<file path="src/rtl/segled_pkg.sv">
// segled_pkg: shared types and constants for the seven-segment serial driver.
// Optional feature macro used by the driver: SEGLED_AUTO_REFRESH_EN.
package segled_pkg;

    // Transfer FSM states.
    typedef enum logic [1:0] {
        IDLE   = 2'd0,
        SHIFT  = 2'd1,
        SETTLE = 2'd2
    } state_t;

    // Default frame width: 8 digits x 8 segments.
    localparam int SEG_DATA_W = 64;

    // Counter width for a counter that must hold 0..n-1, never narrower than one bit.
    function automatic int cnt_w(input int n);
        return (n > 1) ? $clog2(n) : 1;
    endfunction

endpackage

</file>
<file path="src/rtl/segled_tick_gen.sv">
// segled_tick_gen: divider producing a one-cycle tick every CLK_DIV enabled cycles.
// The counter restarts from zero on reset and on every transfer start, so the
// first tick of a transfer always lands CLK_DIV cycles after the start edge.
module segled_tick_gen
    import segled_pkg::*;
#(
    parameter int CLK_DIV = 8
) (
    input  logic i_clk,
    input  logic i_rst,
    input  logic i_clr,
    input  logic i_en,
    output logic o_tick
);

    localparam int CW = cnt_w(CLK_DIV);
    localparam logic [CW-1:0] LAST = CW'(CLK_DIV - 1);

    logic [CW-1:0] r_cnt;

    // Count enabled cycles, wrapping to zero after CLK_DIV-1.
    always_ff @(posedge i_clk) begin
        if (i_rst || i_clr) begin
            r_cnt <= '0;
        end else if (i_en) begin
            if (r_cnt == LAST) begin
                r_cnt <= '0;
            end else begin
                r_cnt <= r_cnt + 1'b1;
            end
        end
    end

    assign o_tick = i_en && (r_cnt == LAST);

endmodule

</file>
<file path="src/rtl/segled_shifter.sv">
// segled_shifter: serial driver for the seven-segment display shift-register chain.
// Accepts a frame over valid/ready, shifts it MSB-first on a divided seg_clk,
// blanks the display during the transfer and re-enables it after a settle time.
// Optional feature: define SEGLED_AUTO_REFRESH_EN to periodically re-send the
// last host frame while idle.
//
// Handshake: a frame is taken on any rising clk edge where load_valid and
// load_ready are both high; load_ready is high exactly when the FSM is IDLE.
// load_valid outside IDLE is ignored and nothing is queued.
module segled_shifter
    import segled_pkg::*;
#(
    parameter int DATA_W         = SEG_DATA_W,
    parameter int CLK_DIV        = 8,
    parameter int REFRESH_CYCLES = 2_000_000
) (
    input  logic              clk,
    input  logic              rst,
    input  logic              load_valid,
    output logic              load_ready,
    input  logic [DATA_W-1:0] load_data,
    output logic              seg_clk,
    output logic              seg_do,
    output logic              seg_pen,
    output logic              busy
);

    localparam int BW = cnt_w(DATA_W);
    localparam logic [BW-1:0] LAST_BIT = BW'(DATA_W - 1);

    // FSM state is kept in a plain register so checkers can bind to r_state.
    state_t             r_state;
    // Bits still waiting behind the one currently driven on seg_do.
    logic [DATA_W-2:0]  r_shift;
    logic [BW-1:0]      r_bit_cnt;
    logic               r_seg_clk;
    logic               r_seg_do;
    logic               r_seg_pen;

    logic               w_idle;
    logic               w_host_start;
    logic               w_start;
    logic [DATA_W-1:0]  w_start_data;
    logic               w_tick;

    assign w_idle       = (r_state == IDLE);
    assign w_host_start = load_valid && w_idle;

`ifdef SEGLED_AUTO_REFRESH_EN
    localparam int RW = cnt_w(REFRESH_CYCLES);
    localparam logic [RW-1:0] REFRESH_LAST = RW'(REFRESH_CYCLES - 1);

    // The held copy only feeds the refresh path, so it exists only in this build.
    logic [DATA_W-1:0]  r_held;
    logic [RW-1:0]      r_refresh_cnt;
    logic               r_have_frame;
    logic               w_refresh_due;

    // A host offer in the expiry cycle wins, so refresh requires load_valid low.
    assign w_refresh_due = w_idle && r_have_frame && !load_valid
                           && (r_refresh_cnt == REFRESH_LAST);
    assign w_start       = w_host_start || w_refresh_due;
    assign w_start_data  = w_host_start ? load_data : r_held;

    // Idle-time counter; wraps so it stays bounded before the first frame arrives.
    always_ff @(posedge clk) begin
        if (rst) begin
            r_refresh_cnt <= '0;
        end else if (w_start) begin
            r_refresh_cnt <= '0;
        end else if (w_idle) begin
            if (r_refresh_cnt == REFRESH_LAST) begin
                r_refresh_cnt <= '0;
            end else begin
                r_refresh_cnt <= r_refresh_cnt + 1'b1;
            end
        end
    end

    // Remember the last host frame and whether one has ever been accepted.
    always_ff @(posedge clk) begin
        if (rst) begin
            r_held       <= '0;
            r_have_frame <= 1'b0;
        end else if (w_host_start) begin
            r_held       <= load_data;
            r_have_frame <= 1'b1;
        end
    end
`else
    assign w_start      = w_host_start;
    assign w_start_data = load_data;
`endif

    segled_tick_gen #(
        .CLK_DIV (CLK_DIV)
    ) u_tick_gen (
        .i_clk  (clk),
        .i_rst  (rst),
        .i_clr  (w_start),
        .i_en   (!w_idle),
        .o_tick (w_tick)
    );

    // Transfer FSM: load, shift one bit per two tick phases, settle, light display.
    always_ff @(posedge clk) begin
        if (rst) begin
            r_state   <= IDLE;
            r_shift   <= '0;
            r_bit_cnt <= '0;
            r_seg_clk <= 1'b0;
            r_seg_do  <= 1'b0;
            r_seg_pen <= 1'b0;
        end else begin
            case (r_state)
                IDLE: begin
                    if (w_start) begin
                        r_state   <= SHIFT;
                        r_shift   <= w_start_data[DATA_W-2:0];
                        r_bit_cnt <= '0;
                        r_seg_clk <= 1'b0;
                        r_seg_do  <= w_start_data[DATA_W-1];
                        r_seg_pen <= 1'b0;
                    end
                end
                SHIFT: begin
                    if (w_tick) begin
                        if (!r_seg_clk) begin
                            // Rising edge: the chain samples the stable seg_do.
                            r_seg_clk <= 1'b1;
                        end else begin
                            // Falling edge: advance to the next bit or finish.
                            r_seg_clk <= 1'b0;
                            if (r_bit_cnt == LAST_BIT) begin
                                r_state  <= SETTLE;
                                r_seg_do <= 1'b0;
                            end else begin
                                r_seg_do  <= r_shift[DATA_W-2];
                                r_shift   <= {r_shift[DATA_W-3:0], 1'b0};
                                r_bit_cnt <= r_bit_cnt + 1'b1;
                            end
                        end
                    end
                end
                SETTLE: begin
                    if (w_tick) begin
                        r_state   <= IDLE;
                        r_seg_pen <= 1'b1;
                    end
                end
                default: begin
                    r_state <= IDLE;
                end
            endcase
        end
    end

    assign load_ready = w_idle;
    assign busy       = !w_idle;
    assign seg_clk    = r_seg_clk;
    assign seg_do     = r_seg_do;
    assign seg_pen    = r_seg_pen;

endmodule
</file>
<file path="config.mk">
export PLATFORM = asap7
export DESIGN_NAME = segled_shifter
export DESIGN_NICKNAME = d
export VERILOG_FILES = /design/src/rtl/segled_pkg.sv /design/src/rtl/segled_tick_gen.sv /design/src/rtl/segled_shifter.sv
export SDC_FILE = /design/constraint.sdc
export NUM_CORES = 1
export LEC_CHECK = 0
export BUFFER_PORTS_ARGS = -buffer_cell BUFx3_ASAP7_75t_R
export CORE_UTILIZATION = 40
export CORNER = TC
export DETAILED_ROUTE_END_ITERATION = 8
export GPL_ROUTABILITY_DRIVEN = 1
export PLACE_DENSITY = 0.61
export SYNTH_ARGS = -nofsm -noshare
export SYNTH_HDL_FRONTEND = slang
export SYNTH_SLANG_ARGS = --single-unit
</file>
<file path="constraint.sdc">
# times in ps, capacitances in fF
create_clock -name clk -period 610 [get_ports clk]
set_input_delay 61 -clock clk [delete_from_list [all_inputs] [get_ports clk]]
set_output_delay 61 -clock clk [all_outputs]
set_load 1 [all_outputs]
</file>
* Yosys cells after proc, flatten, opt, wreduce, memory -nomap -nowiden *
Index checks and enable logic that the tools add are counted.

storage, ports and cells
  memory bits (read-only) = 0
  memories kept = 0
  latch bits = 0
  bits in registers = 77
  memory bits (writable) = 0
  input bits = 67

operators by class
  multiply operators = 0
  shifts and indexed selects = 0
  muxes and demuxes = 28
  eq/ne operators = 10
  div/mod/pow operators = 0
  bitwise operators = 0
  $lt $le $gt $ge = 0
  reduce and logical (&&, ||, !) cells = 12
  $add $sub $neg = 2

operator list
  kind                                                                     count
  63-bit two-way mux                                                       4
  63-bit one-hot mux with 2 select lines                                   1
  6-bit two-way mux                                                        4
  6-bit one-hot mux with 2 select lines                                    1
  2-bit two-way mux                                                        5
  5-bit AND reduction                                                      2
  1-bit two-way mux                                                        8
  6-bit by 1-bit adder with 6-bit output, second input constant            1
  6-bit equality test, second input constant                               1
  2-bit by 1-bit inequality test with 1-bit output, second input constant  3
  2-bit inequality test, second input constant                             3
  1-bit one-hot mux with 2 select lines                                    3
  2-bit one-hot mux with 3 select lines                                    1
  3-bit AND reduction                                                      2
  4-bit AND reduction                                                      1
  2-bit nonzero test                                                       2
  3-bit by 1-bit adder with 3-bit output, second input constant            1
  3-bit equality test, second input constant                               1
  3-bit two-way mux                                                        1
  2-bit by 1-bit equality test with 1-bit output, second input constant    1
  2-bit equality test, second input constant                               1
  1-bit logical AND                                                        2
  2-bit zero test                                                          1
  1-bit zero test                                                          1
  1-bit logical OR                                                         1

* Longest topological paths before layout *
Gate-level depths: netlist of the first run.

  depth after elaboration = 5
  gate-level depth with buffers = 8
  depth with buffers taken out = 5

* By module *
From an unflattened synthesis of the first run, not the netlist that was laid out.

second synthesis, totals
  cell total of the unflattened synthesis = 484
  area, all modules = 68.293 um^2

by module, submodules not included
  module           area each (um^2)  times used  cells an instance
  segled_shifter   66.149            1           467
  segled_tick_gen  2.143             1           17

* Worst setup path after synthesis of the first run *
No wires, ideal clock.

  path kind = flip-flop to flip-flop
  start = reg r_state[0]
  end = reg r_bit_cnt[2]
  clock period less this slack = 298.3 ps
  data arrival time = 284.3 ps
  cell stages (with the launch flop) = 8
  slack = 311.7 ps
  setup time = 14.0 ps
  cells stage by stage = DFFHQNx1 > BUFx6f > OR5x1 > OR3x1 > OAI21x1 > BUFx6f > AND5x1 > OR3x2

between the ends
  word-level cells in the longest chain between the ends = 5
  elaborated cells on any way between the ends = 12
  classes of those cells = eq/ne (5); mux (1); reduce/logical (6)

RTL lines
  what                                                               line                                         RTL
  start, declared                                                    segled_shifter.sv:32                         state_t r_state;
  start signal, assigned                                             segled_shifter.sv:108                        r_state <= IDLE;
  start signal, assigned                                             segled_shifter.sv:118                        r_state <= SHIFT;
  start signal, assigned                                             segled_shifter.sv:135                        r_state <= SETTLE;
  2-bit zero test                                                    segled_shifter.sv:46, segled_shifter.sv:115
  1-bit zero test                                                    segled_shifter.sv:101                        .i_en (!w_idle),
  1-bit logical AND                                                  segled_tick_gen.sv:34                        assign o_tick = i_en && (r_cnt == LAST);
  2-bit by 1-bit inequality test with 1-bit output (no source line)  n/a
  5-bit AND reduction (no source line)                               n/a
  end signal, assigned                                               segled_shifter.sv:140                        r_bit_cnt <= r_bit_cnt + 1'b1;
  end, declared                                                      segled_shifter.sv:35                         logic [BW-1:0] r_bit_cnt;

Parallel ways exist; a longest one is shown, timed or not.
A chain may end at the register's enable or synchronous reset.

* Final worst setup path of the first run *
  start = reg r_state[0]
  end = reg r_shift[24]

between the ends
  word-level cells in the longest chain between the ends = 5
  elaborated cells on any way between the ends = 12
  classes of those cells = eq/ne (5); mux (1); reduce/logical (6)

RTL lines
  what                                                               line                                         RTL
  2-bit zero test                                                    segled_shifter.sv:46, segled_shifter.sv:115
  1-bit zero test                                                    segled_shifter.sv:101
  1-bit logical AND                                                  segled_tick_gen.sv:34
  2-bit by 1-bit inequality test with 1-bit output (no source line)  n/a
  5-bit AND reduction (no source line)                               n/a
  end signal, assigned                                               segled_shifter.sv:119                        r_shift <= w_start_data[DATA_W-2:0];
  end signal, assigned                                               segled_shifter.sv:139                        r_shift <= {r_shift[DATA_W-3:0], 1'b0};
  end, declared                                                      segled_shifter.sv:34                         logic [DATA_W-2:0] r_shift;

Parallel ways exist; a longest one is shown, timed or not.

==> results summary, run 1 <==
The post-route netlist has 38.79% of its cells at a drive strength greater than 1. Power spread over the standard cell area amounts to roughly 5300 mW/mm2. The number of setup buffers added after CTS came out at 0. The total I/O pin count came out at 72. The setup slack on the worst flop-to-flop path came out at between 150 and 200 ps. The finished layout holds slightly above 500 standard cells, fillers aside. The tightest slew margin relative to the limit came out at just over 7%. The count of yosys warnings during synthesis is 1.

The fraction of post-synthesis cell area in the top cell type by area is between 40% and 50%. After detailed routing, the average wire length per cell comes to around 1.9 um. The number of diodes came out at 0. The run finished with clean final reports. The global-route wire length before repair came out at roughly 1600 um. The flip-flop and latch count after synthesis came out at 77. The final sum of negative setup slack is 0 ps. The tree is rooted in a BUFx4_ASAP7_75t_R. The classification of the worst-slack hold path is in2reg. Across the whole layout, storage elements account for between 20 and 25 um2. Entering global routing, the biggest net connects approximately 130 pins. The clock sink count came out at between 70 and 80. In this run, post-CTS repair resized a total of 0 instances.

The via count of the first global-routing pass is ~3500. DFFHQNx1_ASAP7_75t_R takes more of the synthesized area than any other cell. The clock slew at the register clock pins of the worst setup and hold paths is about 23 ps. After layout, the worst path uses between 60% and 70% of the clock period. The number of nets in the synthesized netlist came out at about 440.

Setup repair after global routing left no endpoint under its margin. After global routing the overflow that remains totals 0. The library cell used most frequently in the layout, excluding fill and tap cells, is DFFHQNx1_ASAP7_75t_R. The number of placement rows is 43. The congestion estimate from routability-driven global placement came to ~0.53. The leakage component of the power came out at ~48 nW. In this run the horizontal extent of the chip is 13.83 um. The number of buffers inserted during clock tree synthesis is 9. The area inside the core boundary is between 100 and 150 um2. The number of failing setup endpoints in the final timing report is 0. The data arrival at the endpoint of the critical path is about 460 ps. The die is roughly 14 um tall.

The largest fanout on the critical path is 41. The logic depth of the worst register-to-register path came out at 5. The sequential cell area fraction in the yosys report is 40.13%. The startpoint identified for the worst register-to-register timing path is r_state[0].

The total vias in the final route is 3590. The transition at the pin with the smallest max-transition slack is ~300 ps. The startpoint of the most critical hold path is rst. The area occupied by multi-input gates came out at 29.87 um2. In this run, placement finished with an instance count of around 500. The data required time of the critical path is approximately 660 ps.

The remaining antenna violation count after routing is 0. STA classifies the critical path endpoint as a flop. The half-perimeter wire length after detailed placement came out at 619 um. The H-tree level count is 3.

The placement-stage worst setup slack is ~210 ps. By startpoint and endpoint, the worst setup path is classified as reg2reg. The number of remaining DRC errors came out at 0. The hold buffer count at cts is 0. The full die area is approximately 190 um2. In the layout the commonest cells are 77 x DFFHQNx1_ASAP7_75t_R, 74 x BUFx3_ASAP7_75t_R, 69 x NAND2x1_ASAP7_75t_R.

The final wirelength is approximately 1000 um. The clock latency on the worst-skew pair is approximately 63 ps. In this run the tool buffered the top-level ports with a little over 70 buffer cells. The average footprint of a synthesized cell is between 0.1 and 0.15 um2. The filler cells instantiated in the layout total between 600 and 700. Cells fill a little under half of the core in the end. The post-detailed-route via-to-cell ratio is about 7.0.

In this run the cell area of the synthesized design comes to around 56 um2. The area growth from synthesis to layout is 14.43%. Summing internal, switching and leakage power gives 0.3397 mW. The sink of the worst hold path is r_bit_cnt[1]. The CTS tree is done. The number of cells produced by synthesis came out at 375. The cell count of the worst hold path came out at 2.

The worst reg2reg path endpoint is r_shift[24]. The final critical path time including I/O delays and setup came out at a little over 400 ps. Once the floorplan was initialized, standard cells occupied around two fifths of the core. The number of DRC violations after detailed-routing iteration 0 came out at roughly 160.

Synthesis instantiated 23 different standard cells from the library. The total of max-cap violations came out at 0. The beginning of the critical path is r_state[0]. The worst voltage drop across the vdd grid is around 0.0017 V. The total track usage is approximately 6.4%. The worst setup path is launched from a flop. The length of the first detailed-routing pass in iterations came out at 3. The count of final hold-check violations is 0. The number of nets in the layout came out at 490. The max-slew violation count came out at 0. In the post-synthesis netlist, the biggest area contributors are DFFHQNx1_ASAP7_75t_R 40%, AOI211x1_ASAP7_75t_R 20%, OA211x2_ASAP7_75t_R 13%. Setup slack on the critical path of the routed design comes to between 150 and 200 ps. The maximum operating frequency is 2412 MHz. The maximum clock insertion buffer count came out at 2. For the final database, setup skew stands at 3.679 ps.
## cell families after synthesis
logic type,count (synthesis),share of synthesized area [%]
xor gates and xnor gates,2,0.5732
AOI/OAI and AO/OA,148,37.05
buffers and inverters,49,6.488
DFF,77,40.13
and+or+nand+nor,99,15.76
## through the flow
step | instance area [um2] | hold slack (ps)
after detailed placement | 61.94 | 53.41
after global placement | 61.94 | 53.68
after floorplan | 55.96 | 51.07
after CTS | 64.04 | 27.96
final | 64.04 | 29.29
after global routing | 64.04 | 26.37
## Yosys cell counts
library cell	n
DFFHQNx1_ASAP7_75t_R	77
NAND2x1_ASAP7_75t_R	69
OA211x2_ASAP7_75t_R	64
AOI211x1_ASAP7_75t_R	63
BUFx2_ASAP7_75t_R	28
INVx1_ASAP7_75t_R	11
OR3x1_ASAP7_75t_R	8
AO21x1_ASAP7_75t_R	6
AOI21x1_ASAP7_75t_R	6
BUFx3_ASAP7_75t_R	6
NOR2x1_ASAP7_75t_R	6
AND2x2_ASAP7_75t_R	4
BUFx6f_ASAP7_75t_R	4
OA21x2_ASAP7_75t_R	4
OAI21x1_ASAP7_75t_R	4
OR4x1_ASAP7_75t_R	4
AND3x1_ASAP7_75t_R	3
AND4x1_ASAP7_75t_R	2
XNOR2x2_ASAP7_75t_R	2
AND5x1_ASAP7_75t_R	1
OAI22x1_ASAP7_75t_R	1
OR3x2_ASAP7_75t_R	1
OR5x1_ASAP7_75t_R	1
## cell type report
cell class	instances	area share, %
multi-input combinational	249	46.65
sequential	77	35.06
timing repair buffer	75	10.34
tap	86	3.916
clock buffer	15	3.165
inverter	11	0.7514
clock inverter	1	0.1138
## how the worst max path moves through the flow
| stage | cells after the start | slack (ps) | to |
|---|---|---|---|
| 6_report | 5 | 195 | r_shift[24] |
| 3_3_place_gp | 5 | 216 | r_shift[20] |
| 3_5_place_dp | 5 | 211 | r_shift[24] |
| 5_1_grt | 5 | 184 | r_shift[24] |
| 2_1_floorplan | 7 | 312 | r_bit_cnt[2] |
| 4_1_cts | 5 | 201 | r_shift[24] |
## report_power, final
| part | internal [mW] | switching (mW) | total (mW) |
|---|---|---|---|
| clock network | 0.0632 | 0.0512 | 0.114 |
| registers | 0.162 | 0.00678 | 0.169 |
| logic | 0.0281 | 0.0287 | 0.0568 |
| total | 0.253 | 0.0866 | 0.340 |
## flip-flops by register name, indices dropped and copies added (netlist names)
| signal | cells |
|---|---|
| seg_do | 1 |
| r_bit_cnt | 6 |
| r_state | 2 |
| seg_clk | 1 |
| seg_pen | 1 |
| u_tick_gen.r_cnt | 3 |
| r_shift | 63 |
## routing by layer
metal	wire (um)	track usage (%)	vias to the layer above
M1	-	-	1481
M2	417	15.23	1916
M3	441	11.06	133
M4	54	1.835	60
M5	61	3.764	0
M6	0	0	0
M7	0	0	-
## worst max-delay path, stage by stage (launching register included)
cell and delay [ps]:
DFFHQNx1_ASAP7_75t_R 78, OR5x1_ASAP7_75t_R 66, OR3x1_ASAP7_75t_R 45, OA21x2_ASAP7_75t_R 93, BUFx3_ASAP7_75t_R 77, AOI211x1_ASAP7_75t_R 24
Note: power is estimated with default switching activity, not from simulation.
==> inputs of run 2 (changes only) <==
--- a/config.mk
+++ b/config.mk
@@ -10,7 +10,7 @@
 export CORNER = TC
 export DETAILED_ROUTE_END_ITERATION = 8
 export GPL_ROUTABILITY_DRIVEN = 1
-export PLACE_DENSITY = 0.61
+export PLACE_DENSITY = 0.64
 export SYNTH_ARGS = -nofsm -noshare
 export SYNTH_HDL_FRONTEND = slang
 export SYNTH_SLANG_ARGS = --single-unit
==> constraint.sdc (replaced) <==
# times in ps, capacitances in fF
create_clock -name clk -period 350 [get_ports clk]
set_input_delay 35 -clock clk [delete_from_list [all_inputs] [get_ports clk]]
set_output_delay 35 -clock clk [all_outputs]
set_load 1 [all_outputs]
==> run 2 against run 1 <==
Net effect:
- clock-buffer cell count fell by 2
- combinational power increased by 76%
- critical path depth rose by 1
- routed wire length is 0.62% higher
- flip-flop and latch count stayed put
- total power is 80% higher
- die area stayed put
==> results summary, run 2 (synthesized netlist as in run 1, its figures left out) <==
The final non-filler cell area came out at 64.85 um2 (+1.3%). The number of failing setup endpoints in the final timing report is 0 (unchanged). The number of setup buffers added after CTS came out at 0 (unchanged). The length of the first detailed-routing pass in iterations is 3 (unchanged). The critical path starts at u_tick_gen.r_cnt[0]. More flip-flops sit in one register than any other, and that register is r_shift.

The area occupied by multi-input gates came to 29.87 um2 (unchanged). The count of final hold-check violations came out at 0 (unchanged). The transition at the pin with the smallest max-transition slack came out at 142.4 ps (-154.5 ps).

The tightest min-delay check is of the in2reg type. The data arrival at the endpoint of the critical path came out at 366 ps (-95 ps). The number of remaining DRC errors is 0 (unchanged). The fill cell total of the finished layout came to 685 (-1.9%). The tightest slew margin relative to the limit is 55.50% (+48 points). The clock sink count came to 77 (unchanged). The post-layout instance count excluding filler cells came to 518 (+0.78%). The footprint of the flip-flops and latches is 22.45 um2 (unchanged).

The max-slew violation count came out at 0 (unchanged). The post-route core utilization came out at 47.45% (+0.60 points). The final wirelength is 981 um (+0.62%). The kind of end point of the critical path is a flop. The total length of routed M4 wires is 58 um (+7.4%). The final critical path time including I/O delays and setup was 312.7 ps (-101.9 ps). The hold buffer count at cts is 0 (unchanged). The number of diodes came out at 0 (unchanged). The placed standard-cell area is 62.52 um2 (+0.94%). The data required time of the critical path came out at 404 ps (-253 ps). The largest net degree at the start of global routing came out at 72 (-44%).

The full die area is 191.2 um2 (unchanged). The number of buffers inserted during clock tree synthesis was 9 (unchanged). The total track usage came out at 6.536% (+0.10 points). The final total power is 0.6111 mW (+80%). The worst voltage drop across the vdd grid is 0.003558 V (+110%). The horizontal die dimension is 13.83 um (unchanged). The via count of the first global-routing pass is 3655 (+3.5%). The length of routed M3 wiring is 463 um (+5.0%). The number of DRC violations after detailed-routing iteration 0 is 148 (-6.9%). The leakage component of the power was 49.33 nW (+2.8%). Leaving out fill and tap cells, the most frequent cells in the layout are 77 x DFFHQNx1_ASAP7_75t_R, 75 x BUFx3_ASAP7_75t_R, 69 x NAND2x1_ASAP7_75t_R.

The placement-stage worst setup slack is 40.97 ps (-169.9 ps). The weighted congestion reported at the end of routability-driven placement is 0.5086 (-3.6%). The flow ran to the end, and the final reports show no timing, DRC or antenna violations. The global-route wire length before repair is 1663 um (+3.0%). The maximum clock insertion buffer count came out at 2 (unchanged). The worst register-to-register path ends at r_bit_cnt[2]. The clock latency on the worst-skew pair is 64 ps (about the same). The critical register-to-register path startpoint is u_tick_gen.r_cnt[0]. The CTS tree is done. The number of nets in the layout came out at 494 (+0.82%). The total I/O pin count is 72 (unchanged). Leaving out fill and tap cells, the most frequent cell in the layout is DFFHQNx1_ASAP7_75t_R.

The synthesis-to-layout area growth came out at 15.89%. Setup repair after global routing left no endpoint under its margin. The post-route worst hold slack came out at 3.561 ps (-25.73 ps). The setup slack on the worst flop-to-flop path came out at 37 ps (-158 ps). The slack of the critical path came out at 37.29 ps (-158.1 ps). The number of gates resized after CTS is 0 (unchanged).

The clock slew at the register clock pins of the worst setup and hold paths came to 24 ps (about the same). The largest fanout on the critical path is 69 (+68%). The cell chosen for the clock root is BUFx4_ASAP7_75t_R.

The flip-flop count of the largest register after layout is 63 (unchanged). The period utilization was 89.35% (+21 points). The total of max-cap violations is 0 (unchanged). The overall die height came out at 13.83 um (unchanged). The ratio of cells with drive above 1 in the final layout is 39.35% (+0.57 points). The number of placement rows came out at 43 (unchanged). The final worst clock skew is 4.457 ps (+0.7782 ps). The remaining antenna violation count after routing came out at 0 (unchanged). Following the worst setup path forward leads to its endpoint at r_bit_cnt[2].

The area inside the core boundary came to 136.7 um2 (unchanged). The H-tree level count came out at 3 (unchanged). The sum of overflow across all layers after global routing came out at 0 (unchanged).

The logic depth of the worst register-to-register path was 6 (+1). The M2 layer wirelength in the final routing came to 394 um (-5.5%). The largest registers in the layout are r_shift (63), r_bit_cnt (6), u_tick_gen.r_cnt (3). The maximum operating frequency came out at 3198 MHz (+33%). The number of port buffers came to 71 (unchanged). The highest metal layer carrying signal wires in the routed design is M5. The total vias in the final route is 3686 (+2.7%).

The post-detailed-route via-to-cell ratio came out at 7.116 (+1.9%). The routed length per placed instance is 1.894 um (-0.16%). The final sum of negative setup slack is 0 ps (unchanged). The initial core utilization came out at 40.94% (unchanged). The half-perimeter wire length after detailed placement came out at 653.5 um (+5.6%). The power density over the cells came out at 9423 mW/mm2 (+78%). By startpoint and endpoint, the worst setup path is classified as reg2reg. STA classifies the critical path startpoint as a flop. The number of instances in the placed design is 502 (+0.80%).
==> run 2: cell count changes in the layout (fill, tap and decap cells not counted) <==
cell,previous run,this run
BUFx24_ASAP7_75t_R,1,2
INVx3_ASAP7_75t_R,1,3
BUFx2_ASAP7_75t_R,2,0
BUFx6f_ASAP7_75t_R,1,3
BUFx3_ASAP7_75t_R,74,75
==> run 2: final cells by class <==
cell class,instances,area share [%]
clock buffer,13,3.260
clock inverter,3,0.3372
inverter,11,0.7419
multi-input combinational,249,46.07
sequential,77,34.62
tap,86,3.867
timing repair buffer,79,11.11
==> run 2: worst min-delay path by stage <==
stage / from / cells past startpoint / to / slack (ps)
finish: load_data[0] / 3 / r_shift[0] / 4
global route: load_data[0] / 3 / r_shift[0] / 1
CTS: load_valid / 3 / u_tick_gen.r_cnt[1] / 1
detailed placement: r_bit_cnt[5] / 1 / r_bit_cnt[5] / 53
global placement: r_bit_cnt[5] / 1 / r_bit_cnt[5] / 53
floorplan: r_bit_cnt[5] / 1 / r_bit_cnt[5] / 51
==> run 2: metal layers <==
layer | up-vias | GRT usage (%)
M7 | - | 0
M5 | 0 | 3.850
M2 | 1981 | 14.98
M1 | 1489 | -
M6 | 0 | 0
M4 | 60 | 1.732
M3 | 156 | 11.74
==> run 2: worst max-delay path, cell delays in order, from the launching register on <==
cell and delay (ps):
DFFHQNx1_ASAP7_75t_R 70, OR5x1_ASAP7_75t_R 63, OR3x1_ASAP7_75t_R 44, OAI21x1_ASAP7_75t_R 18, BUFx10_ASAP7_75t_R 38, AND5x1_ASAP7_75t_R 46, OR3x2_ASAP7_75t_R 18
==> run 2: where the power goes <==
part | total [mW] | leakage (nW) | switching (mW) | internal, mW
Clock | 0.217 | 3.18 | 0.0940 | 0.123
Combinational | 0.100 | 28.8 | 0.0511 | 0.0491
Sequential | 0.293 | 17.3 | 0.0116 | 0.282
Total | 0.611 | 49.3 | 0.157 | 0.454
